## src/rtl/perf_pkg.sv

```systemverilog
// perf_pkg: shared constants for the performance-counter bank.
//   - Fixed counter indices: cycle counter, retired-instruction counter and
//     the first generic event counter.
//   - Default parameter values used by perf_counter_bank / perf_counter_cell.
//   - calc_aw(): address width needed to index a given number of counters.
package perf_pkg;

  localparam int CNT_CYCLE   = 0;
  localparam int CNT_INSTRET = 1;
  localparam int CNT_EVT0    = 2;

  localparam int DEF_NUM_EVT  = 4;
  localparam int DEF_CNT_W    = 32;
  localparam int DEF_RET_W    = 2;
  localparam int DEF_SAT_MODE = 0;

  // Never returns 0 so that address ports always have at least one bit.
  function automatic int calc_aw(input int num_cnt);
    return (num_cnt <= 2) ? 1 : $clog2(num_cnt);
  endfunction

endpackage

```

## src/rtl/perf_counter_cell.sv

```systemverilog
// perf_counter_cell: one performance counter.
//   clk      - clock
//   rst      - asynchronous active-low reset
//   en       - count enable
//   inc      - increment amount for this cycle
//   load     - preset strobe (loads load_val, drops this cycle's increment)
//   load_val - preset value
//   clr      - synchronous clear (highest priority)
//   value    - current counter value
//   ovf_set  - high in a cycle whose increment carries out of the counter
//              (never high together with load or clr)
module perf_counter_cell
  import perf_pkg::*;
#(
  parameter int CNT_W    = DEF_CNT_W,
  parameter int SAT_MODE = DEF_SAT_MODE
) (
  input  logic             clk,
  input  logic             rst,
  input  logic             en,
  input  logic [CNT_W-1:0] inc,
  input  logic             load,
  input  logic [CNT_W-1:0] load_val,
  input  logic             clr,
  output logic [CNT_W-1:0] value,
  output logic             ovf_set
);

  localparam bit SAT = (SAT_MODE != 0);

  logic [CNT_W-1:0] value_reg;
  logic [CNT_W-1:0] value_next;
  logic [CNT_W:0]   sum;
  logic             carry;

  always_comb begin
    sum        = {1'b0, value_reg} + {1'b0, inc};
    carry      = sum[CNT_W];
    value_next = value_reg;
    ovf_set    = 1'b0;
    if (clr) begin
      value_next = '0;
    end else if (load) begin
      value_next = load_val;
    end else if (en) begin
      ovf_set = carry;
      // A saturated counter keeps all-ones; any further carry stays pinned.
      if (carry && SAT) begin
        value_next = '1;
      end else begin
        value_next = sum[CNT_W-1:0];
      end
    end
  end

  always_ff @(posedge clk or negedge rst) begin
    if (!rst) begin
      value_reg <= '0;
    end else begin
      value_reg <= value_next;
    end
  end

  assign value = value_reg;

endmodule

```

## src/rtl/perf_counter_bank.sv

```systemverilog
// perf_counter_bank: configurable hardware performance-monitor bank.
//   clk        - clock
//   rst        - asynchronous active-low reset
//   en_i       - global count enable
//   retire_i   - instructions retired this cycle (feeds counter 1)
//   evt_i      - event pulses, bit k feeds counter k+2
//   clr_i      - clear all counters and overflow flags
//   snap_i     - copy all live counters into the shadow registers
//   wr_en_i / wr_addr_i / wr_data_i - preset one counter
//   rd_en_i / rd_addr_i / rd_live_i - read request (live or shadow)
//   rd_data_o / rd_valid_o          - read response, one cycle later
//   ovf_o      - sticky overflow flags
//   ovf_mask_i - per-counter interrupt enable
//   irq_o      - registered OR of (ovf_o & ovf_mask_i)
module perf_counter_bank
  import perf_pkg::*;
#(
  parameter int  NUM_EVT  = DEF_NUM_EVT,
  parameter int  CNT_W    = DEF_CNT_W,
  parameter int  RET_W    = DEF_RET_W,
  parameter int  SAT_MODE = DEF_SAT_MODE,
  localparam int NUM_CNT  = NUM_EVT + 2,
  localparam int AW       = calc_aw(NUM_EVT + 2)
) (
  input  logic               clk,
  input  logic               rst,
  input  logic               en_i,
  input  logic [RET_W-1:0]   retire_i,
  input  logic [NUM_EVT-1:0] evt_i,
  input  logic               clr_i,
  input  logic               snap_i,
  input  logic               wr_en_i,
  input  logic [AW-1:0]      wr_addr_i,
  input  logic [CNT_W-1:0]   wr_data_i,
  input  logic               rd_en_i,
  input  logic [AW-1:0]      rd_addr_i,
  input  logic               rd_live_i,
  output logic [CNT_W-1:0]   rd_data_o,
  output logic               rd_valid_o,
  output logic [NUM_CNT-1:0] ovf_o,
  input  logic [NUM_CNT-1:0] ovf_mask_i,
  output logic               irq_o
);

  // One extra bit so NUM_CNT itself is representable when it is a power of 2.
  localparam logic [AW:0] CNT_LIM = NUM_CNT[AW:0];

  logic [CNT_W-1:0]   inc_amt    [NUM_CNT];
  logic [CNT_W-1:0]   live_val   [NUM_CNT];
  logic [CNT_W-1:0]   shadow_reg [NUM_CNT];
  logic [NUM_CNT-1:0] load_vec;
  logic [NUM_CNT-1:0] ovf_set_vec;
  logic [NUM_CNT-1:0] ovf_reg;
  logic               irq_reg;
  logic [CNT_W-1:0]   rd_data_reg;
  logic               rd_valid_reg;
  logic               wr_hit;
  logic               rd_hit;

  // Out-of-range addresses never match a cell, so such writes vanish.
  assign wr_hit = wr_en_i && ({1'b0, wr_addr_i} < CNT_LIM);
  assign rd_hit = ({1'b0, rd_addr_i} < CNT_LIM);

  genvar gi;
  generate
    for (gi = 0; gi < NUM_CNT; gi++) begin : g_cell
      if (gi == CNT_CYCLE) begin : g_inc_cycle
        assign inc_amt[gi] = CNT_W'(1);
      end else if (gi == CNT_INSTRET) begin : g_inc_ret
        assign inc_amt[gi] = CNT_W'(retire_i);
      end else begin : g_inc_evt
        assign inc_amt[gi] = CNT_W'(evt_i[gi-CNT_EVT0]);
      end

      assign load_vec[gi] = wr_hit && (wr_addr_i == AW'(gi));

      perf_counter_cell #(
        .CNT_W   (CNT_W),
        .SAT_MODE(SAT_MODE)
      ) u_cell (
        .clk     (clk),
        .rst     (rst),
        .en      (en_i),
        .inc     (inc_amt[gi]),
        .load    (load_vec[gi]),
        .load_val(wr_data_i),
        .clr     (clr_i),
        .value   (live_val[gi]),
        .ovf_set (ovf_set_vec[gi])
      );
    end
  endgenerate

  // Shadows sample the live values as they stand before this edge's update,
  // which gives an atomic snapshot across the whole bank.
  always_ff @(posedge clk or negedge rst) begin
    if (!rst) begin
      for (int i = 0; i < NUM_CNT; i++) begin
        shadow_reg[i] <= '0;
      end
    end else if (snap_i) begin
      for (int i = 0; i < NUM_CNT; i++) begin
        shadow_reg[i] <= live_val[i];
      end
    end
  end

  // Overflow flags: ovf_set is already suppressed by the cell on clr/load,
  // and the load mask clears a preset counter's sticky flag.
  always_ff @(posedge clk or negedge rst) begin
    if (!rst) begin
      ovf_reg <= '0;
      irq_reg <= 1'b0;
    end else begin
      if (clr_i) begin
        ovf_reg <= '0;
      end else begin
        ovf_reg <= (ovf_reg | ovf_set_vec) & ~load_vec;
      end
      irq_reg <= |(ovf_reg & ovf_mask_i);
    end
  end

  // Registered read port; data holds between reads.
  always_ff @(posedge clk or negedge rst) begin
    if (!rst) begin
      rd_data_reg  <= '0;
      rd_valid_reg <= 1'b0;
    end else begin
      rd_valid_reg <= rd_en_i;
      if (rd_en_i) begin
        if (!rd_hit) begin
          rd_data_reg <= '0;
        end else if (rd_live_i) begin
          rd_data_reg <= live_val[rd_addr_i];
        end else begin
          rd_data_reg <= shadow_reg[rd_addr_i];
        end
      end
    end
  end

  assign rd_data_o  = rd_data_reg;
  assign rd_valid_o = rd_valid_reg;
  assign ovf_o      = ovf_reg;
  assign irq_o      = irq_reg;

endmodule

```

## config.mk

```make
export PLATFORM = ihp-sg13g2
export DESIGN_NAME = perf_counter_bank
export DESIGN_NICKNAME = d
export VERILOG_FILES = /design/src/rtl/perf_pkg.sv /design/src/rtl/perf_counter_cell.sv /design/src/rtl/perf_counter_bank.sv
export SDC_FILE = /design/constraint.sdc
export NUM_CORES = 1
export LEC_CHECK = 0
export ABC_AREA = 1
export BUFFER_PORTS_ARGS = -buffer_cell sg13g2_buf_4
export CAP_MARGIN = 20
export CORE_MARGIN = 22
export CORE_UTILIZATION = 60
export CTS_CLUSTER_DIAMETER = 120
export CTS_CLUSTER_SIZE = 7
export DETAILED_ROUTE_END_ITERATION = 10
export PLACE_DENSITY = 0.86
export SYNTH_ARGS = -nofsm -noshare
export SYNTH_HDL_FRONTEND = slang
export SYNTH_SLANG_ARGS = --single-unit
export TNS_END_PERCENT = 5
```

## constraint.sdc

```tcl
create_clock -name clk -period 3.05 [get_ports clk]
set_input_delay 0.305 -clock clk [delete_from_list [all_inputs] [get_ports clk]]
set_output_delay 0.305 -clock clk [all_outputs]
set_load 0.05 [all_outputs]
```

==> impl_metrics.csv, run 1 <==
group,metric,value,unit
timing,tightest_slew,0.520,ns
timing,max_freq,338,MHz
place,port_buffers,97,
layout,fin_nets,3644,
die,design.core.area,74500,sq um
setup_path,critical_path_class,"reg2reg",
clock_network,numClockSinks,424,
die,die-width,318,microns
synth,yosys_warnings,1,
die,nWellTaps,0,
setup_path,r2r_cells,18,
routing,drt_iter0_drc,2507,
timing,drv_fanout,1,
synth,synth.most_common_cell,"o21ai_1",
clock_network,cts_root_buf,"buf_8",
clock_network,cts_buffers,78,
worst_hold_path,hold_end,"irq_o",
place,post-place-ws,0.0789,ns
clock_network,cts.path.max_buffers,3,
routing,vias,25900,
clock_network,tritoncts,"done",
timing,clock_skew,0.00617,ns
worst_hold_path,holdCritPathClass,"in2reg",
synth,synth-seq-cells,424,
global_route,grt_pass1_vias,23700,
timing,fin_crit_sh,0.969,
die,num_rows,72,
power,cellPowerDensity,302,nW/um^2
layout,instances_no_fill,3588,
layout,multiInputGateArea,19500,sq um
synth,synth_top_area_cell,"dfrbpq_1",
timing,report.final.slew_viol_count,0,
layout,n_fill_cell,3368,
layout,regArea,20800,sq um
routing,post-route-drc-count,0,
synth,syn_area,45000,sq um
synth,synth_top_area_frac,0.462,
synth,ys.flop_type,"dfrbpq_1",
global_route,track_usage,0.143,
setup_path,r2r_end,"g_cell[3].u_cell.value[31]",
routing,wirelength,115000,microns
global_route,overflow,0,
timing,setup_viol,0,
routing,wire_per_inst,31.9,microns
timing,rsz0062_at_grt,"yes",
layout,layout-drive-gt1-share,0.0730,
global_route,grt_max_degree,17,
routing,drt-pass1-iter-count,5,
setup_path,critPathLaunchType,"flop",
setup_path,rrSetupSlack,0.1,ns
timing,tns,0,ns
die,die_h,318,microns
clock_network,htreeDepth,4,
synth,synth_top_cells_by_area,"dfrbpq_1 (46%), o21ai_1 (13%), a21oi_1 (8.7%)",
timing,worst_slack,0.0951,ns
die,initial_core_util,0.604,
synth,syn-num-nets,3418,
place,place.gp.congestion,0.545,
timing,post-route-min-period,2.95,ns
global_route,grt_pass1_wl,170000,microns
setup_path,critical_path.endpoint_type,"flop",
die,dieArea,101000,sq um
setup_path,required,3.33,ns
worst_hold_path,hold_start,"ovf_mask_i[4]",
synth,netlist_top_cells_count,"o21ai_1 (632), a21oi_1 (429), dfrbpq_1 (424)",
global_route,antenna_found_initial,0,
synth,synthCells,3360,
layout,n_antenna_cell,0,
setup_path,arrival,3.23,ns
worst_hold_path,hold_depth,3,
setup_path,r2r_start,"g_cell[3].u_cell.value[0]",
place,dp.cells,3500,
timing,slew_headroom,0.793,
status,violations,"max-fanout violations",
routing,ant_nets,0,
setup_path,cp-startpoint,"g_cell[3].u_cell.value[0]",
layout,area_growth,12.0,%
clock_network,cts.clk_slew.worst_paths,0.02,ns
power,p_leak,1870,nW
flow_run,timing.max_cap.violations,0,
status,outcome,"complete, but fails checks",
synth,ys_seq_area_frac,0.462,
synth,syn_area_per_cell,13.4,sq um
setup_path,cp_max_fo,5,
clock_network,insertion_delay,0.40,ns
synth,synth_cell_types,30,
place,dp_hpwl,88100,microns
power,vdd_drop_max,6.37,mV
routing,via_per_inst,7.22,
die,pin_count,98,
timing,hold_viol,0,
## stage by stage
| step | utilization | power [mW] | area, sq um | hold slack (ns) |
|---|---|---|---|---|
| 2_1_floorplan | - | 8.96 | 45000 | 0.268 |
| 3_3_place_gp | 0.626 | 9.46 | 46600 | 0.282 |
| 3_5_place_dp | 0.626 | 9.52 | 46600 | 0.287 |
| 4_1_cts | 0.676 | 15.1 | 50300 | 0.0565 |
| 5_1_grt | 0.676 | 15.5 | 50400 | 0.0524 |
| 6_report | 0.676 | 15.2 | 50400 | 0.101 |
## per-layer routing
metal   track usage  vias to the layer above  wire length, microns
Metal1            -                    11900                     -
Metal4       0.0220                       65                 14600
Metal2        0.353                    12000                 51500
Metal3        0.211                     2006                 47700
Metal5      0.00164                        -                   844
## critical path, stage by stage (launching register included)
cell and delay (ns):
dfrbpq_1 0.23, nand2_2 0.09, nor3_2 0.12, nand4_1 0.20
nor3_2 0.14, nand4_1 0.24, nor3_2 0.17, nand4_1 0.30
nor3_2 0.17, nand3_1 0.19, nor3_2 0.16, nand3_1 0.10
buf_1 0.14, nor3_1 0.16, nand3_1 0.15, nand2_1 0.07
nand2_1 0.06, nand2_1 0.07, nand2_1 0.07
## what timing repair did
item | CTS | global route
setup buffers | 0 | 5
hold buffers | 1 | 0
gates resized for setup | 0 | 1
endpoints found under the setup margin | 0 | 17
endpoints found under the hold margin | 1 | 0
## final cells by class
type                       count  share of cell area
clock buffer                  82              0.0730
sequential                   424               0.412
timing repair buffer         471              0.0829
inverter                     411              0.0445
multi-input combinational   2200               0.387
## cell usage in the layout (no fill, tap or decap), drive strengths merged, types with 5 or more instances in the layout
master	instances
o21ai	632
buf	552
a21oi	429
dfrbpq	424
inv	411
nand2	386
nor2	296
nand3	240
nor3	57
xnor2	34
a22oi	34
nand4	29
nand2b	16
and2	12
nand3b	12
nor4	8
a21o	5
## report_power, final
part | switching [mW] | internal (mW)
Combinational | 0.952 | 0.406
Sequential | 0.187 | 7.99
Clock | 1.81 | 3.85
## how the worst max path moves through the flow
stage	endpoint	slack (ns)
after floorplan	g_cell[2].u_cell.value[29]	0.65
after global routing	g_cell[2].u_cell.value[30]	-0.11
after global placement	g_cell[2].u_cell.value[29]	0.21
after CTS	g_cell[2].u_cell.value[30]	0.20
final	g_cell[3].u_cell.value[31]	0.1
after detailed placement	g_cell[2].u_cell.value[29]	0.08
## cells by family after synthesis
family / Yosys count / share of synthesized area
AOI/OAI and AO/OA: 1101 / 0.224
xor gates and xnor gates: 37 / 0.0119
buffers and inverters: 736 / 0.104
DFF: 424 / 0.462
and+or+nand+nor: 1062 / 0.198
Power figures use the tool's default switching activity.
==> run 2: changes to the inputs <==
Settings changed: CORE_UTILIZATION 60 to 48, PLACE_DENSITY 0.86 to 0.72.
==> impl_metrics.csv, run 2 (synthesized netlist as in run 1, its figures left out) <==
group,metric,value,unit
timing,max_freq,348,MHz
routing,ant_nets,0,
status,outcome,"complete, but fails checks",
setup_path,required,3.24,ns
die,die_h,350,microns
timing,rsz0062_at_grt,"yes",
global_route,antenna_found_initial,0,
timing,tns,0,ns
routing,wire_per_inst,30.8,microns
layout,n_antenna_cell,0,
die,dieArea,123000,sq um
routing,wirelength,111000,microns
layout,area_growth,12.1,%
clock_network,post_cts_resized,0,
routing,via_per_inst,6.71,
status,violations,"max-fanout violations",
die,design.core.area,92500,sq um
timing,setup_viol,0,
setup_path,critPathTopFamily,"simple AND/OR/NAND/NOR gates",
setup_path,critical_path.endpoint_type,"flop",
layout,layout_commonest_cell,"o21ai_1",
clock_network,cts.path.max_buffers,3,
global_route,grt_pass1_wl,165000,microns
global_route,track_usage,0.116,
power,seqPwrFrac,0.537,
routing,vias,24100,
flow_run,timing.max_cap.violations,0,
clock_network,cts_root_buf,"buf_16",
die,pin_count,98,
power,vdd_drop_max,5.66,mV
setup_path,critical_path_class,"reg2reg",
global_route,overflow,0,
layout,final_cell_mix,"o21ai_1 (632), a21oi_1 (429), dfrbpq_1 (424)",
die,initial_core_util,0.486,
die,nWellTaps,0,
setup_path,max_stage_delay,0.23,ns
setup_path,path_cells,"nand2_2 > o21ai_1 > nand2_2 > nor2_2 > nand2_2 > nor2_1 > inv_2 > nor3_2 > nand3_1 > nor3_2 > nand4_1 > buf_1 > nor4_2 > nand3_1 > nor3_2 > nand2_1 > xnor2_1 > nand2_1 > nand2_1 > o21ai_1",
layout,instances_no_fill,3592,
clock_network,cts.clk_slew.worst_paths,0.02,ns
timing,fin_crit_sh,0.943,
global_route,grt_max_degree,17,
setup_path,critPathSlowestCell,"nor3_2",
timing,slew_headroom,0.801,
power,switchingPower,2.94,mW
clock_network,cts_buffers,78,
layout,fin_util,0.545,
place,place.gp.congestion,0.524,
power,p_clk_frac,0.376,
timing,report.final.slew_viol_count,0,
power,pwr-share-comb,0.087,
die,die-width,350,microns
worst_hold_path,holdCritPathClass,"in2reg",
clock_network,tritoncts,"done",
routing,drt_iter0_drc,1813,
power,p_leak,2900,nW
layout,layout-drive-gt1-share,0.0729,
timing,hold_viol,0,
setup_path,arrival,3.07,ns
routing,post-route-drc-count,0,
clock_network,htreeDepth,4,
layout,fin_nets,3648,
layout,n_fill_cell,5195,
routing,drt-pass1-iter-count,5,
power,intPower,12.3,mW
setup_path,critPathLaunchType,"flop",
power,cellPowerDensity,302,nW/um^2
power,swShare,0.193,
setup_path,crit_buf_inv,2,
die,num_rows,80,
timing,post-route-min-period,2.87,ns
clock_network,numClockSinks,424,
setup_path,cp_max_fo,6,
timing,tightest_slew,0.499,ns
global_route,grt_pass1_vias,23100,
place,port_buffers,97,
clock_network,insertion_delay,0.32,ns
timing,clock_skew,0.0100,ns
place,dp.cells,3508,
place,dp_hpwl,86100,microns
timing,drv_fanout,1,
==> run 2: cell types whose count changed in the layout (fill, tap and decap cells not counted), sizes merged <==
cell and change:
buf +5, dlygate4sd3 -1
==> run 2: final cells by class <==
cell class	count	area [sq um]	area share
multi-input combinational	2200	19500	0.387
inverter	411	2240	0.0445
clock buffer	82	3700	0.0734
sequential	424	20800	0.412
timing repair buffer	475	4180	0.0830
==> run 2: metal layers <==
metal | GRT usage | routed length (microns)
Metal3 | 0.191 | 50900
Metal4 | 0.0108 | 8460
Metal5 | 0 | 123
Metal2 | 0.269 | 51100
==> run 2: final timing paths <==
path                       slack (ns)  cells after the start                      start                          to
min in group asynchronous        0.33                      2                        rst  g_cell[5].u_cell.value[31]
max in group asynchronous        1.90                      5                        rst              shadow_reg[80]
hold reg to reg                  0.29                      2            shadow_reg[141]             shadow_reg[141]
setup reg to reg                 0.18                     20  g_cell[1].u_cell.value[0]  g_cell[1].u_cell.value[27]
hold / removal                   0.08                      1                    rd_en_i                  rd_valid_o
setup / recovery                 0.18                     20  g_cell[1].u_cell.value[0]  g_cell[1].u_cell.value[27]
==> run 2: metrics by stage <==
step | instance area (sq um) | worst slack [ns] | hold WS (ns) | power [mW]
floorplan | 45000 | 0.653 | 0.268 | 8.96
global placement | 46700 | 0.197 | 0.281 | 9.50
detailed placement | 46700 | 0.130 | 0.286 | 9.52
CTS | 50400 | 0.231 | 0.0191 | 15.2
global route | 50400 | -0.0462 | 0.00151 | 15.6
finish | 50400 | 0.175 | 0.0762 | 15.2
==> run 2: power by group through the flow <==
stage               clock network, mW  logic, mW  registers, mW
floorplan                           0      0.742           8.22
global placement                    0       1.29           8.21
detailed placement                  0       1.30           8.22
CTS                              5.70       1.31           8.17
global route                     5.91       1.46           8.19
finish                           5.72       1.33           8.17
==> run 2: timing repair <==
item	4_1_cts	5_1_grt
hold buffers	0	0
setup endpoints to repair	0	6
setup buffers	0	2
hold endpoints to repair	0	0
==> run 3: changes to the inputs <==
--- a/config.mk
+++ b/config.mk
@@ -9,4 +9,6 @@
 export BUFFER_PORTS_ARGS = -buffer_cell sg13g2_buf_4
 export CAP_MARGIN = 20
+export CELL_PAD_IN_SITES_DETAIL_PLACEMENT = 0
+export CELL_PAD_IN_SITES_GLOBAL_PLACEMENT = 1
 export CORE_MARGIN = 22
 export CORE_UTILIZATION = 48
@@ -14,5 +16,5 @@
 export CTS_CLUSTER_SIZE = 7
 export DETAILED_ROUTE_END_ITERATION = 10
-export PLACE_DENSITY = 0.72
+export PLACE_DENSITY = 0.88
 export SYNTH_ARGS = -nofsm -noshare
 export SYNTH_HDL_FRONTEND = slang
==> constraint.sdc (replaced) <==
create_clock -name clk -period 3.05 [get_ports clk]
set_input_delay 0.305 -clock clk [delete_from_list [all_inputs] [get_ports clk]]
set_output_delay 0.305 -clock clk [all_outputs]
set_load 0.02 [all_outputs]
==> impl_metrics.csv, run 3 (synthesized netlist as in run 1, its figures left out) <==
group,metric,value,unit
status,outcome,"complete, but fails checks",
status,violations,"max-fanout violations",
layout,n_antenna_cell,0,
clock_network,tritoncts,"done",
setup_path,r2r_start,"g_cell[1].u_cell.value[0]",
setup_path,path_cells,"nand2_2 > o21ai_1 > nand2_2 > nor2_2 > nand2_2 > nor2_1 > inv_2 > nor3_2 > nand3_1 > nor3_2 > nand4_1 > buf_1 > nor4_2 > nand3_1 > nor3_2 > nand2_1 > xnor2_1 > nand2_1 > nand2_1 > o21ai_1",
timing,tns,0,ns
timing,rsz0062_at_grt,"yes",
layout,layout-drive-gt1-share,0.0727,
timing,drv_fanout,1,
die,die_h,350,microns
die,design.core.area,92500,sq um
setup_path,r2r_cells,20,
timing,post-route-min-period,2.82,ns
setup_path,rrSetupSlack,0.23,ns
setup_path,critical_path_class,"reg2reg",
timing,holdWs,0.0788,ns
global_route,overflow,0,
timing,slew_headroom,0.777,
global_route,track_usage,0.120,
power,vdd_drop_max,8.08,mV
clock_network,cts.clk_slew.worst_paths,0.02,ns
routing,post-route-drc-count,0,
global_route,gr-usage-metal2,0.291,
global_route,busiest_layer,"Metal2",
clock_network,insertion_delay,0.32,ns
die,die-width,350,microns
routing,wl_metal3,50700,microns
power,cellPowerDensity,301,nW/um^2
routing,ant_nets,0,
global_route,use_metal3,0.189,
clock_network,htreeDepth,4,
layout,layout_commonest_cell,"o21ai_1",
timing,report.final.slew_viol_count,0,
worst_hold_path,hold_start,"rd_en_i",
worst_hold_path,holdCritPathClass,"in2reg",
setup_path,critical_path.endpoint_type,"flop",
routing,drt-pass1-iter-count,5,
die,num_rows,80,
global_route,grt_max_degree,17,
die,dieArea,123000,sq um
routing,via_per_inst,6.91,
clock_network,cts_root_buf,"buf_16",
clock_network,cts.path.max_buffers,3,
layout,area_growth,12.1,%
flow_run,timing.max_cap.violations,0,
setup_path,r2r_end,"g_cell[1].u_cell.value[27]",
setup_path,cp_max_fo,6,
power,p_leak,2920,nW
timing,setup_viol,0,
layout,n_fill_cell,5148,
routing,vias,24800,
layout,fin_area,50400,sq um
worst_hold_path,hold_end,"rd_valid_o",
clock_network,post_cts_resized,0,
place,place.gp.congestion,0.517,
clock_network,numClockSinks,424,
setup_path,critPathLaunchType,"flop",
clock_network,cts_buffers,78,
worst_hold_path,hold_depth,1,
place,dp_hpwl,90300,microns
global_route,antenna_found_initial,1,
layout,fin_nets,3647,
routing,wire_per_inst,32.2,microns
global_route,use_metal4,0.0139,
setup_path,required,3.24,ns
place,port_buffers,97,
place,placed_area,46700,sq um
timing,hold_viol,0,
timing,max_freq,354,MHz
die,initial_core_util,0.486,
timing,clock_skew,0.00616,ns
setup_path,arrival,3.01,ns
routing,drt_iter0_drc,1954,
setup_path,max_stage_delay,0.26,ns
die,nWellTaps,0,
global_route,grt_pass1_vias,23500,
layout,final_cell_mix,"o21ai_1 (632), a21oi_1 (429), dfrbpq_1 (424)",
setup_path,critPathSlowestCell,"nand3_1",
routing,wirelength,116000,microns
timing,tightest_slew,0.560,ns
die,pin_count,98,
global_route,grt_pass1_wl,172000,microns
timing,fin_crit_sh,0.926,
routing,wl_metal4,9160,microns
setup_path,cp-startpoint,"g_cell[1].u_cell.value[0]",
routing,wl_metal2,55500,microns
run 3: worst max-delay path, delay by kind of cell (launching register included):
family | cells | cell delay, ns
AOI/OAI and AO/OA | 2 | 0.19
buffers and inverters | 2 | 0.20
DFF | 1 | 0.21
xor gates and xnor gates | 1 | 0.12
and+or+nand+nor | 15 | 1.96
run 3: how the worst max path moves through the flow:
stage | end | slack, ns
after floorplan | g_cell[2].u_cell.value[29] | 0.65
after global placement | g_cell[1].u_cell.value[27] | 0.25
after detailed placement | g_cell[1].u_cell.value[27] | 0.18
after CTS | ovf_o[0] | 0.28
after global routing | g_cell[1].u_cell.value[27] | -0.08
final | g_cell[1].u_cell.value[27] | 0.23
run 3: report_power, final:
part / internal [mW] / switching, mW
clock: 3.88 / 1.83
sequential: 7.99 / 0.183
combinational: 0.405 / 0.893
total: 12.3 / 2.91
run 3: final cells by class:
cell class / instances / area [sq um] / area share
Sequential cell: 424 / 20800 / 0.412
Multi-Input combinational cell: 2200 / 19500 / 0.387
Timing Repair Buffer: 474 / 4180 / 0.0830
Clock buffer: 82 / 3700 / 0.0734
Inverter: 411 / 2240 / 0.0445
run 3: per-layer routing:
| metal | part of all wire | up-vias |
|---|---|---|
| Metal2 | 0.48 | 11700 |
| Metal5 | 0.0016 | - |
| Metal4 | 0.079 | 28 |
| Metal1 | - | 11900 |
| Metal3 | 0.44 | 1223 |
run 3: through the flow:
step                power, mW  setup WS [ns]  std cells  utilization
floorplan                8.91          0.653       3360            -
global placement         9.45          0.254       3508        0.505
detailed placement       9.49          0.185       3508        0.505
CTS                      15.2          0.284       3590        0.545
global route             15.5        -0.0795       3591        0.545
finish                   15.2          0.226       3591        0.545
run 3: repair_timing:
item	4_1_cts	5_1_grt
setup endpoints to repair	0	7
setup buffers	0	1
hold buffers	0	0
